==> src/rtl/variable_pkg.sv <==
// Shared game-wide constants and types: player codes, power range and the
// shot-power FSM state encoding.
package variable_pkg;

   localparam logic [1:0] PLAYER_1 = 2'd1;
   localparam logic [1:0] PLAYER_2 = 2'd2;

   localparam logic [4:0] POWER_MAX = 5'd31;

   typedef enum logic [1:0] {
      IDLE      = 2'd0,
      CHARGE    = 2'd1,
      FIRE      = 2'd2,
      WAIT_LAND = 2'd3
   } power_state_t;

   // True only for the two real player codes; anything else means no player.
   function automatic logic is_player(input logic [1:0] code);
      return (code == PLAYER_1) || (code == PLAYER_2);
   endfunction

endpackage

==> src/rtl/power_charge_if.sv <==
// Bundle between the game logic (master) and the shot-power block (slave).
// There is no valid/ready pair: fire is a one-cycle strobe and fire_power
// is valid in that same cycle and stays stable until the next strobe.
// state is a debug view of the power FSM.
interface power_charge_if;
   import variable_pkg::*;

   logic         charge_btn;
   logic [1:0]   current_player;
   logic         turn_active;
   logic         shot_done;
   logic [4:0]   power;
   logic         fire;
   logic [4:0]   fire_power;
   logic         busy;
   power_state_t state;

   modport master (
      output charge_btn, current_player, turn_active, shot_done,
      input  power, fire, fire_power, busy, state
   );

   modport slave (
      input  charge_btn, current_player, turn_active, shot_done,
      output power, fire, fire_power, busy, state
   );

endinterface

==> src/rtl/btn_sync.sv <==
// Two-flop synchronizer for an asynchronous key input, followed by a
// registered copy so press and release edges can be detected.
module btn_sync (
   input  logic clk60MHz,
   input  logic rst_n,
   input  logic din,
   output logic press_edge,
   output logic release_edge
);

   logic meta_q;
   logic sync_q;
   logic prev_q;

   // Synchronize the pin and keep one cycle of history for edge detection.
   always_ff @(posedge clk60MHz or negedge rst_n) begin
      if (!rst_n) begin
         meta_q <= 1'b0;
         sync_q <= 1'b0;
         prev_q <= 1'b0;
      end else begin
         meta_q <= din;
         sync_q <= meta_q;
         prev_q <= sync_q;
      end
   end

   assign press_edge   = sync_q & ~prev_q;
   assign release_edge = ~sync_q & prev_q;

endmodule

==> src/rtl/power_charge.sv <==
// Shot power generator: ramps power while the active player holds the
// shoot button, fires on release, then holds the value until landing.
module power_charge
   import variable_pkg::*;
#(
   parameter int unsigned TICK_CYCLES = 1_000_000,
   parameter bit          PINGPONG    = 1'b1,
   parameter int unsigned MIN_POWER   = 1
) (
   input  logic           clk60MHz,
   input  logic           rst_n,
   power_charge_if.slave  bus
);

   localparam int unsigned      CNT_W    = (TICK_CYCLES > 1) ? $clog2(TICK_CYCLES) : 1;
   localparam logic [CNT_W-1:0] CNT_LAST = CNT_W'(TICK_CYCLES - 1);
   localparam logic [4:0]       MIN_P    = 5'(MIN_POWER);

   power_state_t     state_q;
   logic [4:0]       power_q;
   logic             fire_q;
   logic [4:0]       fire_power_q;
   logic             busy_q;
   logic [CNT_W-1:0] cnt_q;
   logic             dir_down_q;
   logic [1:0]       player_q;

   logic             press_edge;
   logic             release_edge;
   logic             tick;
   logic             abort;
   logic [4:0]       step_power;
   logic             step_down;

   btn_sync u_btn_sync (
      .clk60MHz     (clk60MHz),
      .rst_n        (rst_n),
      .din          (bus.charge_btn),
      .press_edge   (press_edge),
      .release_edge (release_edge)
   );

   assign tick  = (state_q == CHARGE) && (cnt_q == CNT_LAST);
   assign abort = !bus.turn_active || (bus.current_player != player_q);

   // Tick divider: runs only while charging, so it always restarts at zero.
   always_ff @(posedge clk60MHz or negedge rst_n) begin
      if (!rst_n) begin
         cnt_q <= '0;
      end else if (state_q != CHARGE || tick) begin
         cnt_q <= '0;
      end else begin
         cnt_q <= cnt_q + CNT_W'(1);
      end
   end

   // Next ramp value and direction; saturates at both ends, never wraps.
   always_comb begin
      step_power = power_q;
      step_down  = dir_down_q;
      if (!dir_down_q) begin
         if (power_q != POWER_MAX) begin
            step_power = power_q + 5'd1;
         end else if (PINGPONG) begin
            step_down  = 1'b1;
            step_power = POWER_MAX - 5'd1;
         end
      end else begin
         if (power_q != 5'd0) begin
            step_power = power_q - 5'd1;
         end else begin
            step_down  = 1'b0;
            step_power = 5'd1;
         end
      end
   end

   // Power FSM with registered power, fire strobe, fired value and busy.
   always_ff @(posedge clk60MHz or negedge rst_n) begin
      if (!rst_n) begin
         state_q      <= IDLE;
         power_q      <= 5'd0;
         fire_q       <= 1'b0;
         fire_power_q <= 5'd0;
         busy_q       <= 1'b0;
         dir_down_q   <= 1'b0;
         player_q     <= 2'd0;
      end else begin
         fire_q <= 1'b0;
         case (state_q)
            IDLE: begin
               power_q <= 5'd0;
               if (press_edge && bus.turn_active && is_player(bus.current_player)) begin
                  state_q    <= CHARGE;
                  player_q   <= bus.current_player;
                  dir_down_q <= 1'b0;
                  busy_q     <= 1'b1;
               end
            end
            CHARGE: begin
               if (abort) begin
                  state_q <= IDLE;
                  power_q <= 5'd0;
                  busy_q  <= 1'b0;
               end else if (release_edge) begin
                  // A release on a tick cycle fires the pre-step value.
                  if (power_q >= MIN_P) begin
                     state_q      <= FIRE;
                     fire_q       <= 1'b1;
                     fire_power_q <= power_q;
                  end else begin
                     state_q <= IDLE;
                     power_q <= 5'd0;
                     busy_q  <= 1'b0;
                  end
               end else if (tick) begin
                  power_q    <= step_power;
                  dir_down_q <= step_down;
               end
            end
            FIRE: begin
               state_q <= WAIT_LAND;
            end
            WAIT_LAND: begin
               if (bus.shot_done) begin
                  state_q <= IDLE;
                  power_q <= 5'd0;
                  busy_q  <= 1'b0;
               end
            end
            default: begin
               state_q <= IDLE;
               power_q <= 5'd0;
               busy_q  <= 1'b0;
            end
         endcase
      end
   end

   assign bus.power      = power_q;
   assign bus.fire       = fire_q;
   assign bus.fire_power = fire_power_q;
   assign bus.busy       = busy_q;
   assign bus.state      = state_q;

endmodule

==> src/flat_wrapper.sv <==
// flat-port wrapper written by rule: the top's interface ports become plain ports
module power_charge_flat import variable_pkg::*;
#(
   parameter int unsigned TICK_CYCLES = 1_000_000,
   parameter bit          PINGPONG    = 1'b1,
   parameter int unsigned MIN_POWER   = 1
)
  (clk60MHz, rst_n, bus_charge_btn, bus_current_player, bus_turn_active, bus_shot_done, bus_power, bus_fire, bus_fire_power, bus_busy, bus_state);
  power_charge_if bus_i ();
  input  logic clk60MHz;
  input  logic rst_n;
  input wire logic [$bits(bus_i.charge_btn)-1:0] bus_charge_btn;
  input wire logic [$bits(bus_i.current_player)-1:0] bus_current_player;
  input wire logic [$bits(bus_i.turn_active)-1:0] bus_turn_active;
  input wire logic [$bits(bus_i.shot_done)-1:0] bus_shot_done;
  output wire logic [$bits(bus_i.power)-1:0] bus_power;
  output wire logic [$bits(bus_i.fire)-1:0] bus_fire;
  output wire logic [$bits(bus_i.fire_power)-1:0] bus_fire_power;
  output wire logic [$bits(bus_i.busy)-1:0] bus_busy;
  output wire logic [$bits(bus_i.state)-1:0] bus_state;
  assign bus_i.charge_btn = bus_charge_btn;
  assign bus_i.current_player = bus_current_player;
  assign bus_i.turn_active = bus_turn_active;
  assign bus_i.shot_done = bus_shot_done;
  assign bus_power = bus_i.power;
  assign bus_fire = bus_i.fire;
  assign bus_fire_power = bus_i.fire_power;
  assign bus_busy = bus_i.busy;
  assign bus_state = bus_i.state;
  power_charge #(.TICK_CYCLES(TICK_CYCLES), .PINGPONG(PINGPONG), .MIN_POWER(MIN_POWER)) u_core (.clk60MHz(clk60MHz), .rst_n(rst_n), .bus(bus_i));
endmodule
==> config.mk <==
export PLATFORM = asap7
export DESIGN_NAME = power_charge_flat
export DESIGN_NICKNAME = d
export VERILOG_FILES = /design/src/rtl/variable_pkg.sv /design/src/rtl/power_charge_if.sv /design/src/rtl/btn_sync.sv /design/src/rtl/power_charge.sv /design/src/flat_wrapper.sv
export SDC_FILE = /design/constraint.sdc
export NUM_CORES = 1
export LEC_CHECK = 0
export BUFFER_PORTS_ARGS = -buffer_cell BUFx2_ASAP7_75t_R
export CORE_ASPECT_RATIO = 0.8
export CORE_MARGIN = 0.5
export CORE_UTILIZATION = 61
export CORNER = WC
export CTS_BUF_LIST = BUFx4_ASAP7_75t_R
export DETAILED_ROUTE_END_ITERATION = 10
export PLACE_DENSITY = 0.83
export SKIP_LAST_GASP = 1
export SYNTH_ARGS = -nofsm -noshare
export SYNTH_HDL_FRONTEND = slang
export SYNTH_HIERARCHICAL = 1
export SYNTH_MINIMUM_KEEP_SIZE = 0
export SYNTH_SLANG_ARGS = --single-unit
==> constraint.sdc <==
# times in ps, capacitances in fF
create_clock -name clk60MHz -period 530 [get_ports clk60MHz]
set_input_delay 79.5 -clock clk60MHz [delete_from_list [all_inputs] [get_ports clk60MHz]]
set_output_delay 79.5 -clock clk60MHz [all_outputs]
set_load 0.5 [all_outputs]
==> asap7_excerpts/config.mk <==
# Some lines of asap7/config.mk
# A value set with ?= is a default, which the design's own settings replace.
export DONT_USE_CELLS          = *x1p*_ASAP7* *xp*_ASAP7*
export DONT_USE_CELLS          += SDF* ICG*
export MIN_ROUTING_LAYER       ?= M2
export MIN_CLK_ROUTING_LAYER   ?= M4
export MAX_ROUTING_LAYER       ?= M7
==> asap7_excerpts/tech.lef <==
# Some lines of asap7/lef/asap7_tech_1x_201209.lef
LAYER M1
  TYPE ROUTING ;
  DIRECTION VERTICAL ;
  PITCH 0.036 ;
  WIDTH 0.018 ;
END M1
LAYER M2
  TYPE ROUTING ;
  DIRECTION HORIZONTAL ;
  WIDTH 0.018 ;
  PITCH 0.045 0.036 ;
END M2
LAYER M3
  TYPE ROUTING ;
  DIRECTION VERTICAL ;
  PITCH 0.036 ;
  WIDTH 0.018 ;
END M3
LAYER M4
  TYPE ROUTING ;
  DIRECTION HORIZONTAL ;
  PITCH 0.048 ;
  WIDTH 0.024 ;
END M4
LAYER M5
  TYPE ROUTING ;
  DIRECTION VERTICAL ;
  PITCH 0.048 ;
  WIDTH 0.024 ;
END M5
LAYER M6
  TYPE ROUTING ;
  DIRECTION HORIZONTAL ;
  PITCH 0.064 ;
  WIDTH 0.032 ;
END M6
LAYER M7
  TYPE ROUTING ;
  DIRECTION VERTICAL ;
  PITCH 0.064 ;
  WIDTH 0.032 ;
  TYPE ROUTING ;
  DIRECTION VERTICAL ;
END M7
# Some lines of asap7/lef/asap7sc7p5t_28_R_1x_220121a.lef
SITE asap7sc7p5t
  CLASS CORE ;
  SIZE 0.054 BY 0.270 ;
END asap7sc7p5t
==> asap7_excerpts/setRC.tcl <==
# Some lines of asap7/setRC.tcl
# kohm/um and fF/um, for estimates until the routed wires are extracted.
set_layer_rc -layer M2 -resistance 4.62311E-02 -capacitance 1.84542E-01
set_layer_rc -layer M3 -resistance 3.63251E-02 -capacitance 1.53955E-01
set_layer_rc -layer M4 -resistance 2.03083E-02 -capacitance 1.89434E-01
set_layer_rc -layer M5 -resistance 1.93005E-02 -capacitance 1.71593E-01
set_layer_rc -layer M6 -resistance 1.18619E-02 -capacitance 1.76146E-01
set_layer_rc -layer M7 -resistance 1.25311E-02 -capacitance 1.47030E-01
set_wire_rc -signal -resistance 3.23151E-02 -capacitance 1.73323E-01
set_wire_rc -clock -resistance 5.13971E-02 -capacitance 1.44549E-01
==> asap7_excerpts/cells.lib <==
/* Parts of the Liberty data used for synthesis and timing (excerpt, values as in the source).
   Cells: for some kinds of gate, the type with the most instances after synthesis of the first run.
   Some cells of the worst setup path after layout of the first run are included. Delay tables are
   given for some arcs of that path, cut to the rows and columns near its slews and loads. Where
   several tables fit an arc's edges, the slowest sets its delay; tables that set no delay on this
   path are left out. All files have the units and conditions of the first. Everything else is left
   out. */
/* asap7/lib/NLDM/asap7sc7p5t_INVBUF_RVT_SS_nldm_220122.lib.gz */
library (asap7sc7p5t_INVBUF_RVT_SS_nldm_211120) {
  delay_model : table_lookup;
  capacitive_load_unit (1,ff);
  leakage_power_unit : "1pW";
  time_unit : "1ps";
  voltage_unit : "1V";
  input_threshold_pct_fall : 50;
  input_threshold_pct_rise : 50;
  nom_temperature : 100;
  nom_voltage : 0.63;
  output_threshold_pct_fall : 50;
  output_threshold_pct_rise : 50;
  slew_lower_threshold_pct_fall : 10;
  slew_lower_threshold_pct_rise : 10;
  slew_upper_threshold_pct_fall : 90;
  slew_upper_threshold_pct_rise : 90;
  operating_conditions (PVT_0P63V_100C) {
    process : 1;
    temperature : 100;
    voltage : 0.63;
  }
  cell (INVx1_ASAP7_75t_R) {
    area : 0.04374;
    leakage_power () {
      value : 707.158;
    }
    pin (Y) {
      direction : output;
      function : "!A";
    }
    pin (A) {
      direction : input;
      capacitance : 0.578766;
    }
  }
}
/* asap7/lib/NLDM/asap7sc7p5t_SEQ_RVT_SS_nldm_220123.lib */
library (asap7sc7p5t_SEQ_RVT_SS_nldm_220123) {
  lu_table_template (delay_template_7x7) {
    variable_1 : input_net_transition;
    variable_2 : total_output_net_capacitance;
  }
  cell (DFFASRHQNx1_ASAP7_75t_R) {
    area : 0.37908;
    leakage_power () {
      value : 4004.39;
    }
    pin (QN) {
      direction : output;
      function : "IQN";
      timing () {
        related_pin : "CLK";
        timing_sense : non_unate;
        timing_type : rising_edge;
        cell_fall (delay_template_7x7) {
          index_1 ("20, 40");
          index_2 ("2.88, 5.76, 11.52");
          values ( \
            "109.433, 129.978, 162.66", \
            "116.347, 136.878, 169.595" \
          );
        }
      }
    }
    pin (CLK) {
      direction : input;
      capacitance : 0.433982;
    }
    pin (D) {
      direction : input;
      capacitance : 0.527811;
    }
    pin (RESETN) {
      direction : input;
      capacitance : 0.704025;
    }
    pin (SETN) {
      direction : input;
      capacitance : 1.02641;
    }
    ff (IQN,IQNN) {
      clear : "!SETN";
      clocked_on : "CLK";
      next_state : "!D";
      preset : "!RESETN";
    }
  }
}
/* asap7/lib/NLDM/asap7sc7p5t_SIMPLE_RVT_SS_nldm_211120.lib.gz */
library (asap7sc7p5t_SIMPLE_RVT_SS_nldm_211120) {
  lu_table_template (delay_template_7x7_x1) {
    variable_1 : input_net_transition;
    variable_2 : total_output_net_capacitance;
  }
  cell (AND2x2_ASAP7_75t_R) {
    area : 0.08748;
    pin (Y) {
      direction : output;
      function : "(A * B)";
      timing () {
        related_pin : "B";
        timing_sense : positive_unate;
        timing_type : combinational;
        cell_rise (delay_template_7x7_x1) {
          index_1 ("5, 10, 20");
          index_2 ("1.44, 2.88, 5.76");
          values ( \
            "27.9971, 33.6814, 43.6938", \
            "29.6422, 35.3243, 45.3045", \
            "32.8624, 38.5289, 48.544" \
          );
        }
      }
    }
    pin (A) {
      direction : input;
      capacitance : 0.447496;
    }
    pin (B) {
      direction : input;
      capacitance : 0.490388;
    }
  }
  cell (AND3x1_ASAP7_75t_R) {
    area : 0.08748;
    leakage_power () {
      value : 1507.8;
    }
    pin (Y) {
      direction : output;
      function : "(A * B * C)";
    }
    pin (A) {
      direction : input;
      capacitance : 0.548668;
    }
    pin (B) {
      direction : input;
      capacitance : 0.511133;
    }
    pin (C) {
      direction : input;
      capacitance : 0.510343;
    }
  }
  cell (NAND2x1_ASAP7_75t_R) {
    area : 0.08748;
    leakage_power () {
      value : 1019.9;
    }
    pin (Y) {
      direction : output;
      function : "(!A) + (!B)";
    }
    pin (A) {
      direction : input;
      capacitance : 0.924899;
    }
    pin (B) {
      direction : input;
      capacitance : 0.924444;
    }
  }
  cell (OR3x1_ASAP7_75t_R) {
    area : 0.08748;
    pin (Y) {
      direction : output;
      function : "(A) + (B) + (C)";
      timing () {
        related_pin : "B";
        timing_sense : positive_unate;
        timing_type : combinational;
        cell_fall (delay_template_7x7_x1) {
          index_1 ("20, 40, 80");
          index_2 ("1.44, 2.88");
          values ( \
            "51.1394, 60.1678", \
            "55.5064, 64.4964", \
            "63.2275, 72.5394" \
          );
        }
      }
    }
    pin (A) {
      direction : input;
      capacitance : 0.549179;
    }
    pin (B) {
      direction : input;
      capacitance : 0.510903;
    }
    pin (C) {
      direction : input;
      capacitance : 0.511424;
    }
  }
  cell (OR4x1_ASAP7_75t_R) {
    area : 0.10206;
    pin (Y) {
      direction : output;
      function : "(A) + (B) + (C) + (D)";
      timing () {
        related_pin : "C";
        timing_sense : positive_unate;
        timing_type : combinational;
        cell_fall (delay_template_7x7_x1) {
          index_1 ("20, 40, 80, 160");
          index_2 ("2.88, 5.76");
          values ( \
            "75.1061, 91.827", \
            "78.5703, 95.2756", \
            "85.1382, 101.969", \
            "94.863, 112.248" \
          );
        }
      }
    }
    pin (A) {
      direction : input;
      capacitance : 0.553988;
    }
    pin (B) {
      direction : input;
      capacitance : 0.50988;
    }
    pin (C) {
      direction : input;
      capacitance : 0.505853;
    }
    pin (D) {
      direction : input;
      capacitance : 0.524946;
    }
  }
  cell (OR5x1_ASAP7_75t_R) {
    area : 0.11664;
    pin (Y) {
      direction : output;
      function : "(A) + (B) + (C) + (D) + (E)";
      timing () {
        related_pin : "D";
        timing_sense : positive_unate;
        timing_type : combinational;
        cell_fall (delay_template_7x7_x1) {
          index_1 ("40, 80");
          index_2 ("1.44, 2.88, 5.76");
          values ( \
            "82.9926, 94.1743, 112.245", \
            "88.6694, 99.8168, 117.873" \
          );
        }
      }
    }
    pin (A) {
      direction : input;
      capacitance : 0.483058;
    }
    pin (B) {
      direction : input;
      capacitance : 0.434739;
    }
    pin (C) {
      direction : input;
      capacitance : 0.433194;
    }
    pin (D) {
      direction : input;
      capacitance : 0.434474;
    }
    pin (E) {
      direction : input;
      capacitance : 0.47167;
    }
  }
  cell (XOR2x2_ASAP7_75t_R) {
    area : 0.16038;
    pin (Y) {
      direction : output;
      function : "(A * !B) + (!A * B)";
      timing () {
        related_pin : "B";
        timing_sense : negative_unate;
        timing_type : combinational;
        when : "A";
        cell_rise (delay_template_7x7_x1) {
          index_1 ("10, 20, 40");
          index_2 ("1.44, 2.88");
          values ( \
            "49.7618, 55.7399", \
            "53.2917, 59.2748", \
            "59.9333, 65.8999" \
          );
        }
      }
    }
    pin (A) {
      direction : input;
      capacitance : 0.847255;
    }
    pin (B) {
      direction : input;
      capacitance : 0.901156;
    }
  }
}
**Cells and area after synthesis of the first run, for the excerpt's cell types**

Instances and area:

| cell type | count | area of all instances (um^2) |
|---|---|---|
| DFFASRHQNx1 | 40 | 15.163 |
| INVx1 | 20 | 0.875 |
| NAND2x1 | 19 | 1.662 |
| AND3x1 | 16 | 1.400 |
| OR3x1 | 15 | 1.312 |
| AND2x2 | 11 | 0.962 |
| OR5x1 | 8 | 0.933 |
| XOR2x2 | 5 | 0.802 |
| OR4x1 | 4 | 0.408 |
| types not in the excerpt (23) | 78 | 8.340 |
| total | 216 | 31.857 |

**Cell delays on the worst setup path of the routed design of the first run**

Loads are pin plus wire capacitance. Wire resistance can move a delay away from a plain table lookup.

- Path kind: reg-to-reg
- Launch clock arrival: 80.0 ps

Arc by arc:

| cell type | timing arc | transitions | wire delay to the input (ps) | slew at the input (ps) | load capacitance (fF) | cell delay (ps) |
|---|---|---|---|---|---|---|
| DFFASRHQNx1 | CLK to QN | rise to fall | 0.0 | 36.0 | 3.32 | 117.9 |
| OR5x1 | D to Y | fall to fall | 0.2 | 65.1 | 3.52 | 101.6 |
| OR4x1 | C to Y | fall to fall | 0.3 | 56.9 | 4.00 | 87.5 |
| OR3x1 | B to Y | fall to fall | 0.5 | 58.3 | 2.22 | 63.8 |
| XOR2x2 | B to Y | fall to rise | 0.4 | 35.3 | 0.60 | 54.9 |
| AND2x2 | B to Y | rise to rise | 0.0 | 14.2 | 0.57 | 27.6 |

- Arrival: 534.8 ps
- Data required time: 581.7 ps
- Slack: 46.9 ps

==> qor.csv, run 1 <==
stage,metric,value,unit
routing,final WL,513,um
clock_network,CTS tree,built,
grt,first-pass GRT wire length,861,um
grt,gr usage total,0.101,
die,Die ar.,67.8,um2
clock_network,root buffer cell,BUFx4,
cells_and_area,ANT cells,0,
routing,Post-DRT Antenna Nets,0,
worst_setup_path,Worst path slowest cell,DFFASRHQNx1,
routing,DRC,0,
placed_design,Buffers on Ports,20,
grt,number of global-route vias before repair,1926,
routing,M3 Wirelength,241,um
sta,fin crit share,0.911,
routing,drt via density,6.69,
sta,RSZ-0062 raised after global routing,false,
cells_and_area,area grow syn2layout,15.1,%
worst_setup_path,"slowest stage delay, CP",118,ps
clock_network,clock sinks,40,
worst_setup_path,CP cell instances,OR5x1 -> OR4x1 -> OR3x1 -> XOR2x2 -> AND2x2,
cells_and_area,Total Nets Final,284,
placed_design,placed cell areas,35.9,um2
worst_setup_path,reg-to-reg setup timing slack,47,ps
sta,Final min period,483,ps
grt,GRT overflow,0,
worst_setup_path,Buf/Inv on CP,0,
power,Pleak,374,nW
worst_setup_path,crit path capture type,flop,
worst_hold_path,Hold Path End,u_core/u_btn_sync/meta_q,
sta,setup TNS,0,ps
run,MaxCap Viol Count,0,
clock_network,CTS Buffer Depth,2,
die,# IOs,21,
yosys,Synth warnings,34,
clock_network,Clock Pin Slew Worst Setup and Hold Paths,36,ps
yosys,post-synthesis sequential area ratio,0.476,
routing,DR pass1 iterations,4,
worst_setup_path,crit-path max FO,5,
cells_and_area,fraction of layout cells with a size suffix above 1,0.288,
clock_network,H-Tree Depth,2,
worst_setup_path,nature of the critical path startpoint,flop,
worst_hold_path,Hold Crit Class,input port to flop,
cells_and_area,post-route cell area,36.7,um2
routing,DR vias,2166,
worst_setup_path,Critical Path AT,535,ps
worst_hold_path,hold_sp,bus_charge_btn,
sta,Final setup viols,0,
power,Max VDD drop,0.00171,V
placed_design,RePlAce Congestion,0.569,
grt,largest net degree at the start of global routing,33,
sta,clock skew,5.58,ps
clock_network,# Post-CTS Setup Buffers,0,
worst_hold_path,worst hold path depth,2,
worst_setup_path,Crit path max-delay family,simple AND/OR/NAND/NOR gates,
placed_design,Detailed Place HPWL,377,um
sta,worst slew pin tran,210,ps
routing,violation count after the first detailed-route iteration,29,
routing,M2 Routed Length,207,um
status,status,finished clean,
routing,Routed M4 length,50,um
clock_network,later-pin clock latency in the skew report,80,ps
sta,fin. max-slew vios,0,
worst_setup_path,critical path class,flop to flop,
clock_network,TritonCTS buffer count,5,
worst_setup_path,r2r worst-path depth,5,
yosys,post-synthesis register bit count,40,
sta,Fmax achieved,2.07,GHz
yosys,Syn Std Cell Area,31.9,um2
worst_setup_path,Reg2Reg Launch Point,u_core/cnt_q[1],
die,Core Rows,23,
worst_setup_path,Crit Reg-Reg Endpoint,u_core/cnt_q[19],
worst_setup_path,WP data required,582,ps
sta,Worst slew margin,0.342,
die,Chip Height,7.46,um
yosys,Post-Syn Instances,216,
routing,routed wire length per instance,1.58,um
yosys,syn avg cell area,0.147,um2
die,Initial Utilization,0.642,
die,Core ar.,49.6,um2
sta,"Hold Vio Cnt, Final",0,
yosys,Synth cell types,32,
worst_setup_path,crit path from,u_core/cnt_q[1],
power,Pwr per Cell Area,3630,nW/um2
die,Die X,9.08,um
-- cell families after synthesis --
kind of cell	after synthesis	synth area share
XOR/XNOR	10	0.0503
AND/OR/NAND/NOR	91	0.268
flip-flops	40	0.476
AO/OA/AOI/OAI	40	0.144
buffers and inverters	33	0.0595
other	2	0.00275
-- cell usage after synthesis --
cell	number	share of area
DFFASRHQNx1	40	0.48
INVx1	20	0.027
NAND2x1	19	0.052
AND3x1	16	0.044
OR3x1	15	0.041
AND2x2	11	0.030
BUFx2	10	0.023
OA21x2	10	0.032
OAI21x1	10	0.037
OR2x2	8	0.022
OR5x1	8	0.029
AO21x1	7	0.019
AND4x1	5	0.016
XNOR2x2	5	0.025
XOR2x2	5	0.025
OR4x1	4	0.013
AOI21x1	3	0.011
OAI22x1	3	0.014
AO32x1	2	0.0073
NOR2x1	2	0.0055
TIEHIx1	2	0.0027
AND2x4	1	0.0046
AO22x1	1	0.0041
AOI22x1	1	0.0046
BUFx6f	1	0.0046
INVx2	1	0.0018
INVx4	1	0.0027
NAND3x1	1	0.0050
NOR3x1	1	0.0050
OA211x2	1	0.0037
OA22x2	1	0.0046
OA31x2	1	0.0069
-- what timing repair did --
item	in CTS	in global routing
gates resized for setup	0	0
hold endpoints to repair	1	0
hold buffers	1	0
-- layer usage --
metal | vias to the layer above | part of all wire | GRT usage
M2 | 1179 | 0.40 | 0.274
M6 | 0 | 0 | 0
M5 | 0 | 0.025 | 0.0315
M1 | 821 | - | -
M7 | - | 0 | 0
M3 | 143 | 0.47 | 0.171
M4 | 23 | 0.097 | 0.0315
-- per-stage QoR --
| stage | power, mW | util | std cells | hold WS (ps) | setup WS [ps] |
|---|---|---|---|---|---|
| 5_1_grt | 0.139 | 0.739 | 324 | 17.9 | 40.3 |
| 3_5_place_dp | 0.0965 | 0.723 | 315 | 69.0 | 55.9 |
| 2_1_floorplan | 0.0876 | - | 254 | 51.3 | 65.8 |
| 6_report | 0.133 | 0.739 | 324 | 21.5 | 46.9 |
| 3_3_place_gp | 0.0959 | 0.723 | 315 | 68.5 | 62.0 |
| 4_1_cts | 0.134 | 0.739 | 324 | 20.2 | 52.0 |
-- registers in the layout (all words and copies together) (netlist names) --
signal	cells
u_core/bus.busy	1
u_core/bus.fire_power	5
u_core/bus.fire	1
u_core/u_btn_sync/sync_q	1
u_core/bus.state	2
u_core/u_btn_sync/prev_q	1
u_core/cnt_q	20
u_core/player_q	2
u_core/bus.power	5
u_core/dir_down_q	1
u_core/u_btn_sync/meta_q	1
-- layout by cell type, fill, tap and decap left out, drive strengths merged --
cell type	netlist	final
BUF	11	32
OAI22	3	3
AND3	16	16
XOR2	5	5
OA21	10	10
OAI21	10	10
AO21	7	7
OR2	8	8
AOI22	1	1
NAND3	1	1
OA211	1	1
AOI21	3	3
AND4	5	5
NOR3	1	1
NAND2	19	19
DFFASRHQN	40	40
OA22	1	1
XNOR2	5	5
OA31	1	1
AO32	2	2
OR5	8	8
TIEHI	2	40
INV	22	25
OR4	4	4
AND2	12	12
NOR2	2	2
AO22	1	1
OR3	15	15
-- worst max-delay path by stage --
| stage | endpoint | cells after the start |
|---|---|---|
| 6_report | u_core/cnt_q[19] | 5 |
| 4_1_cts | u_core/cnt_q[19] | 5 |
| 5_1_grt | u_core/cnt_q[19] | 5 |
| 2_1_floorplan | u_core/dir_down_q | 6 |
| 3_5_place_dp | u_core/cnt_q[17] | 5 |
| 3_3_place_gp | u_core/cnt_q[17] | 5 |
-- power breakdown --
group / switching, mW / total (mW) / internal, mW
Sequential: 0.00488 / 0.0561 / 0.0512
Combinational: 0.0211 / 0.0392 / 0.0179
Clock: 0.0228 / 0.0380 / 0.0151
Total: 0.0488 / 0.133 / 0.0841
-- worst reg2reg max path, stage delays in order (launching register included) --
cell	delay, ps
DFFASRHQNx1	118
OR5x1	102
OR4x1	88
OR3x1	64
XOR2x2	55
AND2x2	28
-- layout make-up --
cell class                 count  area, um2
clock buffer                   5      0.510
clock inverter                 3      0.219
fill                         291       12.9
inverter                      22       1.02
multi-input combinational    141       14.7
sequential                    40       15.2
tap                           46       1.34
tie                           40       1.75
timing repair buffer          27       1.97
(Power assumes the default switching activity.)
==> inputs of run 2 (changes only) <==
--- a/config.mk
+++ b/config.mk
@@ -8,11 +8,11 @@
 export BUFFER_PORTS_ARGS = -buffer_cell BUFx2_ASAP7_75t_R
 export CORE_ASPECT_RATIO = 0.8
 export CORE_MARGIN = 0.5
-export CORE_UTILIZATION = 61
+export CORE_UTILIZATION = 59
 export CORNER = WC
-export CTS_BUF_LIST = BUFx4_ASAP7_75t_R
 export DETAILED_ROUTE_END_ITERATION = 10
-export PLACE_DENSITY = 0.83
+export GPL_ROUTABILITY_DRIVEN = 0
+export PLACE_DENSITY = 0.81
 export SKIP_LAST_GASP = 1
 export SYNTH_ARGS = -nofsm -noshare
 export SYNTH_HDL_FRONTEND = slang
==> qor.csv, run 2 (same netlist as run 1, synthesis figures left out) <==
stage,metric,value,unit
sta,"Hold Vio Cnt, Final",0,
worst_setup_path,crit path capture type,flop,
worst_setup_path,Worst path slowest cell,DFFASRHQNx1,
cells_and_area,post-route cell area,36.8,um2
sta,setup TNS,0,ps
power,Pwr per Cell Area,3640,nW/um2
cells_and_area,Filler cells,285,
cells_and_area,fin cells,326,
routing,Post-DRT Antenna Nets,0,
placed_design,Placed Instances,318,
routing,DR pass1 iterations,4,
sta,worst slew pin tran,219,ps
grt,number of global-route vias before repair,1860,
sta,fin. max-slew vios,0,
clock_network,Hold Buf Count CTS,1,
worst_setup_path,r2r worst-path depth,5,
worst_setup_path,Crit Reg-Reg Endpoint,u_core/cnt_q[17],
power,Overall Power,134,uW
routing,DRC,0,
sta,worst hold slack,18.5,ps
die,Core ar.,52.8,um2
placed_design,Detailed Place HPWL,365,um
routing,final WL,492,um
clock_network,CTS tree,built,
worst_hold_path,hold_sp,bus_charge_btn,
worst_setup_path,Crit path max-delay family,simple AND/OR/NAND/NOR gates,
clock_network,# Post-CTS Setup Buffers,0,
clock_network,root buffer cell,BUFx2,
run,MaxCap Viol Count,0,
worst_setup_path,nature of the critical path startpoint,flop,
cells_and_area,final design utilization,0.696,
power,Max VDD drop,0.000910,V
sta,fin crit share,0.906,
clock_network,TritonCTS buffer count,5,
clock_network,PostCTS Resize Cnt,0,
worst_setup_path,crit-path max FO,5,
routing,DR vias,2148,
clock_network,Clock Pin Slew Worst Setup and Hold Paths,50,ps
die,Die ar.,69.8,um2
grt,GRT overflow,0,
placed_design,DP Worst Slack,57.9,ps
power,Pleak,375,nW
cells_and_area,Biggest register,u_core/cnt_q,
placed_design,Buffers on Ports,20,
routing,routed wire length per instance,1.51,um
cells_and_area,max reg flops,20,
sta,Worst slew margin,0.317,
worst_setup_path,"slowest stage delay, CP",121,ps
worst_setup_path,CP cell instances,OR5x1 -> OR5x1 -> OR3x1 -> XOR2x2 -> AND2x2,
cells_and_area,most frequent cells in the layout,"40 x DFFASRHQNx1, 40 x TIEHIx1, 33 x BUFx2",
die,Core Rows,24,
worst_hold_path,worst hold path depth,2,
cells_and_area,fraction of layout cells with a size suffix above 1,0.288,
clock_network,CTS Buffer Depth,2,
worst_setup_path,Critical Path AT,534,ps
grt,gr usage total,0.0933,
worst_setup_path,Reg2Reg Launch Point,u_core/cnt_q[1],
routing,drt via density,6.59,
clock_network,later-pin clock latency in the skew report,80,ps
sta,RSZ-0062 raised after global routing,false,
worst_setup_path,crit path from,u_core/cnt_q[1],
routing,violation count after the first detailed-route iteration,30,
die,# IOs,21,
status,status,finished clean,
cells_and_area,ANT cells,0,
sta,Fmax achieved,2.08,GHz
placed_design,placed cell areas,36.0,um2
worst_setup_path,critical path class,flop to flop,
sta,Final setup viols,0,
worst_setup_path,Worst path most repeated cell,OR5x1,
cells_and_area,area grow syn2layout,15.5,%
sta,Final min period,480,ps
die,Initial Utilization,0.603,
die,Chip Height,7.57,um
worst_setup_path,reg-to-reg setup timing slack,50,ps
sta,clock skew,8.13,ps
clock_network,clock sinks,40,
grt,largest net degree at the start of global routing,34,
sta,min setup slack post-route,49.8,ps
grt,first-pass GRT wire length,822,um
worst_hold_path,Hold Crit Class,input port to flop,
cells_and_area,Total Nets Final,285,
worst_hold_path,Hold Path End,u_core/u_btn_sync/meta_q,
clock_network,H-Tree Depth,2,
die,Die X,9.22,um
worst_setup_path,Buf/Inv on CP,0,
worst_setup_path,WP data required,584,ps
run 2: changes by cell type in the layout (fill, tap and decap cells not counted):
| cell | delta |
|---|---|
| INVx2 | -1 |
| BUFx4 | -5 |
| INVx3 | -1 |
| BUFx8 | +2 |
| BUFx2 | +6 |
| INVx4 | -1 |
run 2: area by class of cell:
| class | count | area [um2] | area share |
|---|---|---|---|
| clock buffer | 7 | 0.714 | 0.0194 |
| timing repair buffer | 28 | 2.04 | 0.0555 |
| sequential | 40 | 15.2 | 0.412 |
| inverter | 22 | 1.02 | 0.0277 |
| tap | 48 | 1.40 | 0.0380 |
| tie | 40 | 1.75 | 0.0475 |
| multi-input combinational | 141 | 14.7 | 0.400 |
run 2: power breakdown:
part           switching, mW  leakage (nW)  internal [mW]
sequential           0.00482          77.4         0.0510
combinational         0.0213           287         0.0179
clock                 0.0210          11.3         0.0175
run 2: worst register-to-register path, stage by stage, from the launching register on:
cell and delay [ps]:
DFFASRHQNx1 121, OR5x1 100, OR5x1 96, OR3x1 58, XOR2x2 52, AND2x2 28
run 2: how the worst max path moves through the flow:
stage | end | cells past startpoint
after floorplan | u_core/dir_down_q | 6
after global placement | u_core/cnt_q[17] | 5
after detailed placement | u_core/cnt_q[17] | 5
after CTS | u_core/cnt_q[17] | 5
after global routing | u_core/cnt_q[17] | 5
final | u_core/cnt_q[17] | 5
run 2: metal layers:
metal,wire (um),vias to the layer above,part of all wire,track usage
M6,0,0,0,0
M5,13,0,0.026,0.0341
M3,233,124,0.47,0.166
M1,-,822,-,-
M2,198,1184,0.40,0.230
M7,0,-,0,0
M4,46,18,0.093,0.0318
==> inputs of run 3 (changes only) <==
--- a/config.mk
+++ b/config.mk
@@ -5,14 +5,14 @@
 export SDC_FILE = /design/constraint.sdc
 export NUM_CORES = 1
 export LEC_CHECK = 0
+export ABC_AREA = 1
 export BUFFER_PORTS_ARGS = -buffer_cell BUFx2_ASAP7_75t_R
 export CORE_ASPECT_RATIO = 0.8
-export CORE_MARGIN = 0.5
-export CORE_UTILIZATION = 59
+export CORE_UTILIZATION = 61
 export CORNER = WC
 export DETAILED_ROUTE_END_ITERATION = 10
 export GPL_ROUTABILITY_DRIVEN = 0
-export PLACE_DENSITY = 0.81
+export PLACE_DENSITY = 0.82
 export SKIP_LAST_GASP = 1
 export SYNTH_ARGS = -nofsm -noshare
 export SYNTH_HDL_FRONTEND = slang
==> qor.csv, run 3 <==
stage,metric,value,unit
routing,M3 Wirelength,289,um
worst_setup_path,r2r worst-path depth,7,
clock_network,CTS Buffer Depth,2,
cells_and_area,Total Nets Final,359,
placed_design,Detailed Place HPWL,498,um
clock_network,TritonCTS buffer count,5,
worst_setup_path,reg-to-reg setup timing slack,54,ps
worst_hold_path,worst hold path depth,2,
cells_and_area,post-route cell area,43.4,um2
die,Initial Utilization,0.645,
routing,DRC,0,
cells_and_area,Biggest register,u_core/cnt_q,
die,Core ar.,59.4,um2
sta,setup TNS,0,ps
sta,min setup slack post-route,54.4,ps
power,Overall Power,171,uW
placed_design,DP Worst Slack,62.5,ps
yosys,Synth area leaders,"DFFASRHQNx1 40%, NOR2x1 12%, NAND2x1 9.6%, AND3x1 5.0%, OAI21x1 4.9%",
yosys,post-synthesis register bit count,40,
sta,Fmax achieved,2.10,GHz
yosys,Syn Std Cell Area,38.3,um2
routing,DR vias,2484,
worst_setup_path,WP depth,7,
die,Die X,10.9,um
routing,final WL,621,um
routing,violation count after the first detailed-route iteration,54,
power,Max VDD drop,0.00140,V
worst_setup_path,"slowest stage delay, CP",133,ps
placed_design,placed cell areas,42.6,um2
worst_setup_path,crit-path max FO,7,
die,Chip Height,9.09,um
routing,M2 Routed Length,267,um
sta,Final setup viols,0,
clock_network,H-Tree Depth,2,
yosys,Synth warnings,34,
sta,Worst slew margin,0.323,
die,Core Rows,25,
routing,Routed M4 length,53,um
run,MaxCap Viol Count,0,
yosys,Synth top area share,0.396,
grt,GRT overflow,0,
clock_network,Clock Pin Slew Worst Setup and Hold Paths,65,ps
yosys,syn avg cell area,0.133,um2
routing,routed wire length per instance,1.54,um
cells_and_area,ANT cells,0,
grt,largest net degree at the start of global routing,33,
worst_setup_path,Critical Path AT,528,ps
yosys,"top cells by count, synth","52 x NOR2x1, 42 x NAND2x1, 40 x DFFASRHQNx1, 39 x INVx1, 22 x AND3x1",
yosys,Post-Syn Instances,289,
yosys,fraction of registers with async set/reset,1.00,
cells_and_area,area grow syn2layout,13.4,%
worst_setup_path,crit path capture type,flop,
worst_setup_path,Buf/Inv on CP,0,
sta,"Hold Vio Cnt, Final",0,
worst_setup_path,Worst path slowest cell,DFFASRHQNx1,
yosys,post-synthesis sequential area ratio,0.396,
grt,number of global-route vias before repair,2262,
die,Die ar.,98.7,um2
worst_setup_path,WP data required,583,ps
clock_network,CTS tree,built,
cells_and_area,"commonest non-fill, non-tap cell in the layout",NOR2x1,
grt,GRT Max-Usage Layer,M2,
die,# IOs,21,
placed_design,Buffers on Ports,20,
yosys,most frequent cell after synthesis,NOR2x1,
cells_and_area,Filler cells,309,
routing,Post-DRT Antenna Nets,0,
worst_setup_path,critical path class,flop to flop,
yosys,prevailing post-synth register cell,DFFASRHQNx1,
grt,M4 GRT Util,0.0192,
power,Pwr per Cell Area,3940,nW/um2
sta,fin. max-slew vios,0,
sta,Final min period,476,ps
grt,first-pass GRT wire length,1040,um
yosys,Synth area leader,DFFASRHQNx1,
power,Pleak,434,nW
routing,drt via density,6.16,
clock_network,clock sinks,40,
worst_setup_path,nature of the critical path startpoint,flop,
grt,M3 Use GR,0.155,
worst_setup_path,CP cell instances,NAND2x2 -> NOR2x2 -> AOI21x1 -> AOI21x1 -> OAI21x1 -> NOR2x1 -> NOR2x1,
sta,worst hold slack,9.75,ps
cells_and_area,max reg flops,20,
cells_and_area,most frequent cells in the layout,"52 x NOR2x1, 42 x NAND2x1, 40 x DFFASRHQNx1, 40 x TIEHIx1, 39 x INVx1",
sta,worst slew pin tran,217,ps
clock_network,root buffer cell,BUFx2,
cells_and_area,fraction of layout cells with a size suffix above 1,0.190,
grt,gr usage total,0.0826,
clock_network,later-pin clock latency in the skew report,83,ps
sta,clock skew,11.5,ps
worst_hold_path,Hold Crit Class,input port to flop,
sta,fin crit share,0.897,
yosys,Synth cell types,29,
worst_setup_path,Crit path max-delay family,compound AO/OA/AOI/OAI gates,
clock_network,# Post-CTS Setup Buffers,0,
status,status,finished clean,
grt,M2 GRT Util,0.210,
sta,RSZ-0062 raised after global routing,false,
routing,DR pass1 iterations,4,
run 3: layout make-up:
type	instances	area [um2]	share of cell area
Clock buffer	6	0.569	0.0131
Tie cell	40	1.75	0.0403
Tap cell	50	1.46	0.0336
Sequential cell	40	15.2	0.349
Multi-Input combinational cell	199	20.7	0.477
Inverter	44	2.04	0.0470
Clock inverter	2	0.160	0.00369
Timing Repair Buffer	22	1.60	0.0369
run 3: worst paths after layout:
check,startpoint,end
worst max register to register,u_core/bus.power[0],u_core/bus.power[1]
min in group asynchronous,rst_n,u_core/cnt_q[2]
worst min register to register,u_core/u_btn_sync/meta_q,u_core/u_btn_sync/sync_q
worst min-delay path,bus_charge_btn,u_core/u_btn_sync/meta_q
max in group asynchronous,rst_n,u_core/cnt_q[14]
worst max-delay path,u_core/bus.power[0],u_core/bus.power[1]
run 3: through the flow:
stage	std cells	utilization
finish	403	0.731
global route	403	0.731
CTS	403	0.731
detailed placement	394	0.718
global placement	394	0.718
floorplan	327	-
run 3: layer usage:
layer,up-vias,share of wire
M7,-,0
M6,0,0
M5,0,0.018
M4,18,0.085
M3,126,0.47
M2,1358,0.43
M1,982,-
run 3: logic make-up (layout without fill, tap and decap cells):
| kind of cell | Yosys count | count (layout) | synth area share |
|---|---|---|---|
| xor+xnor | 10 | 10 | 0.0419 |
| flops | 40 | 40 | 0.396 |
| compound gates | 43 | 43 | 0.126 |
| buf+inv | 48 | 74 | 0.0613 |
| simple gates | 146 | 146 | 0.372 |
| other cells | 2 | 40 | 0.00228 |
run 3: timing repair:
action | CTS | global route
hold buffers | 1 | 0
resized for setup | 0 | 0
hold endpoints to repair | 1 | 0
run 3: power by group:
part / switching [mW] / internal, mW / total [mW]
Clock: 0.0239 / 0.0153 / 0.0391
Combinational: 0.0441 / 0.0256 / 0.0701
Sequential: 0.00861 / 0.0532 / 0.0619
Total: 0.0766 / 0.0941 / 0.171
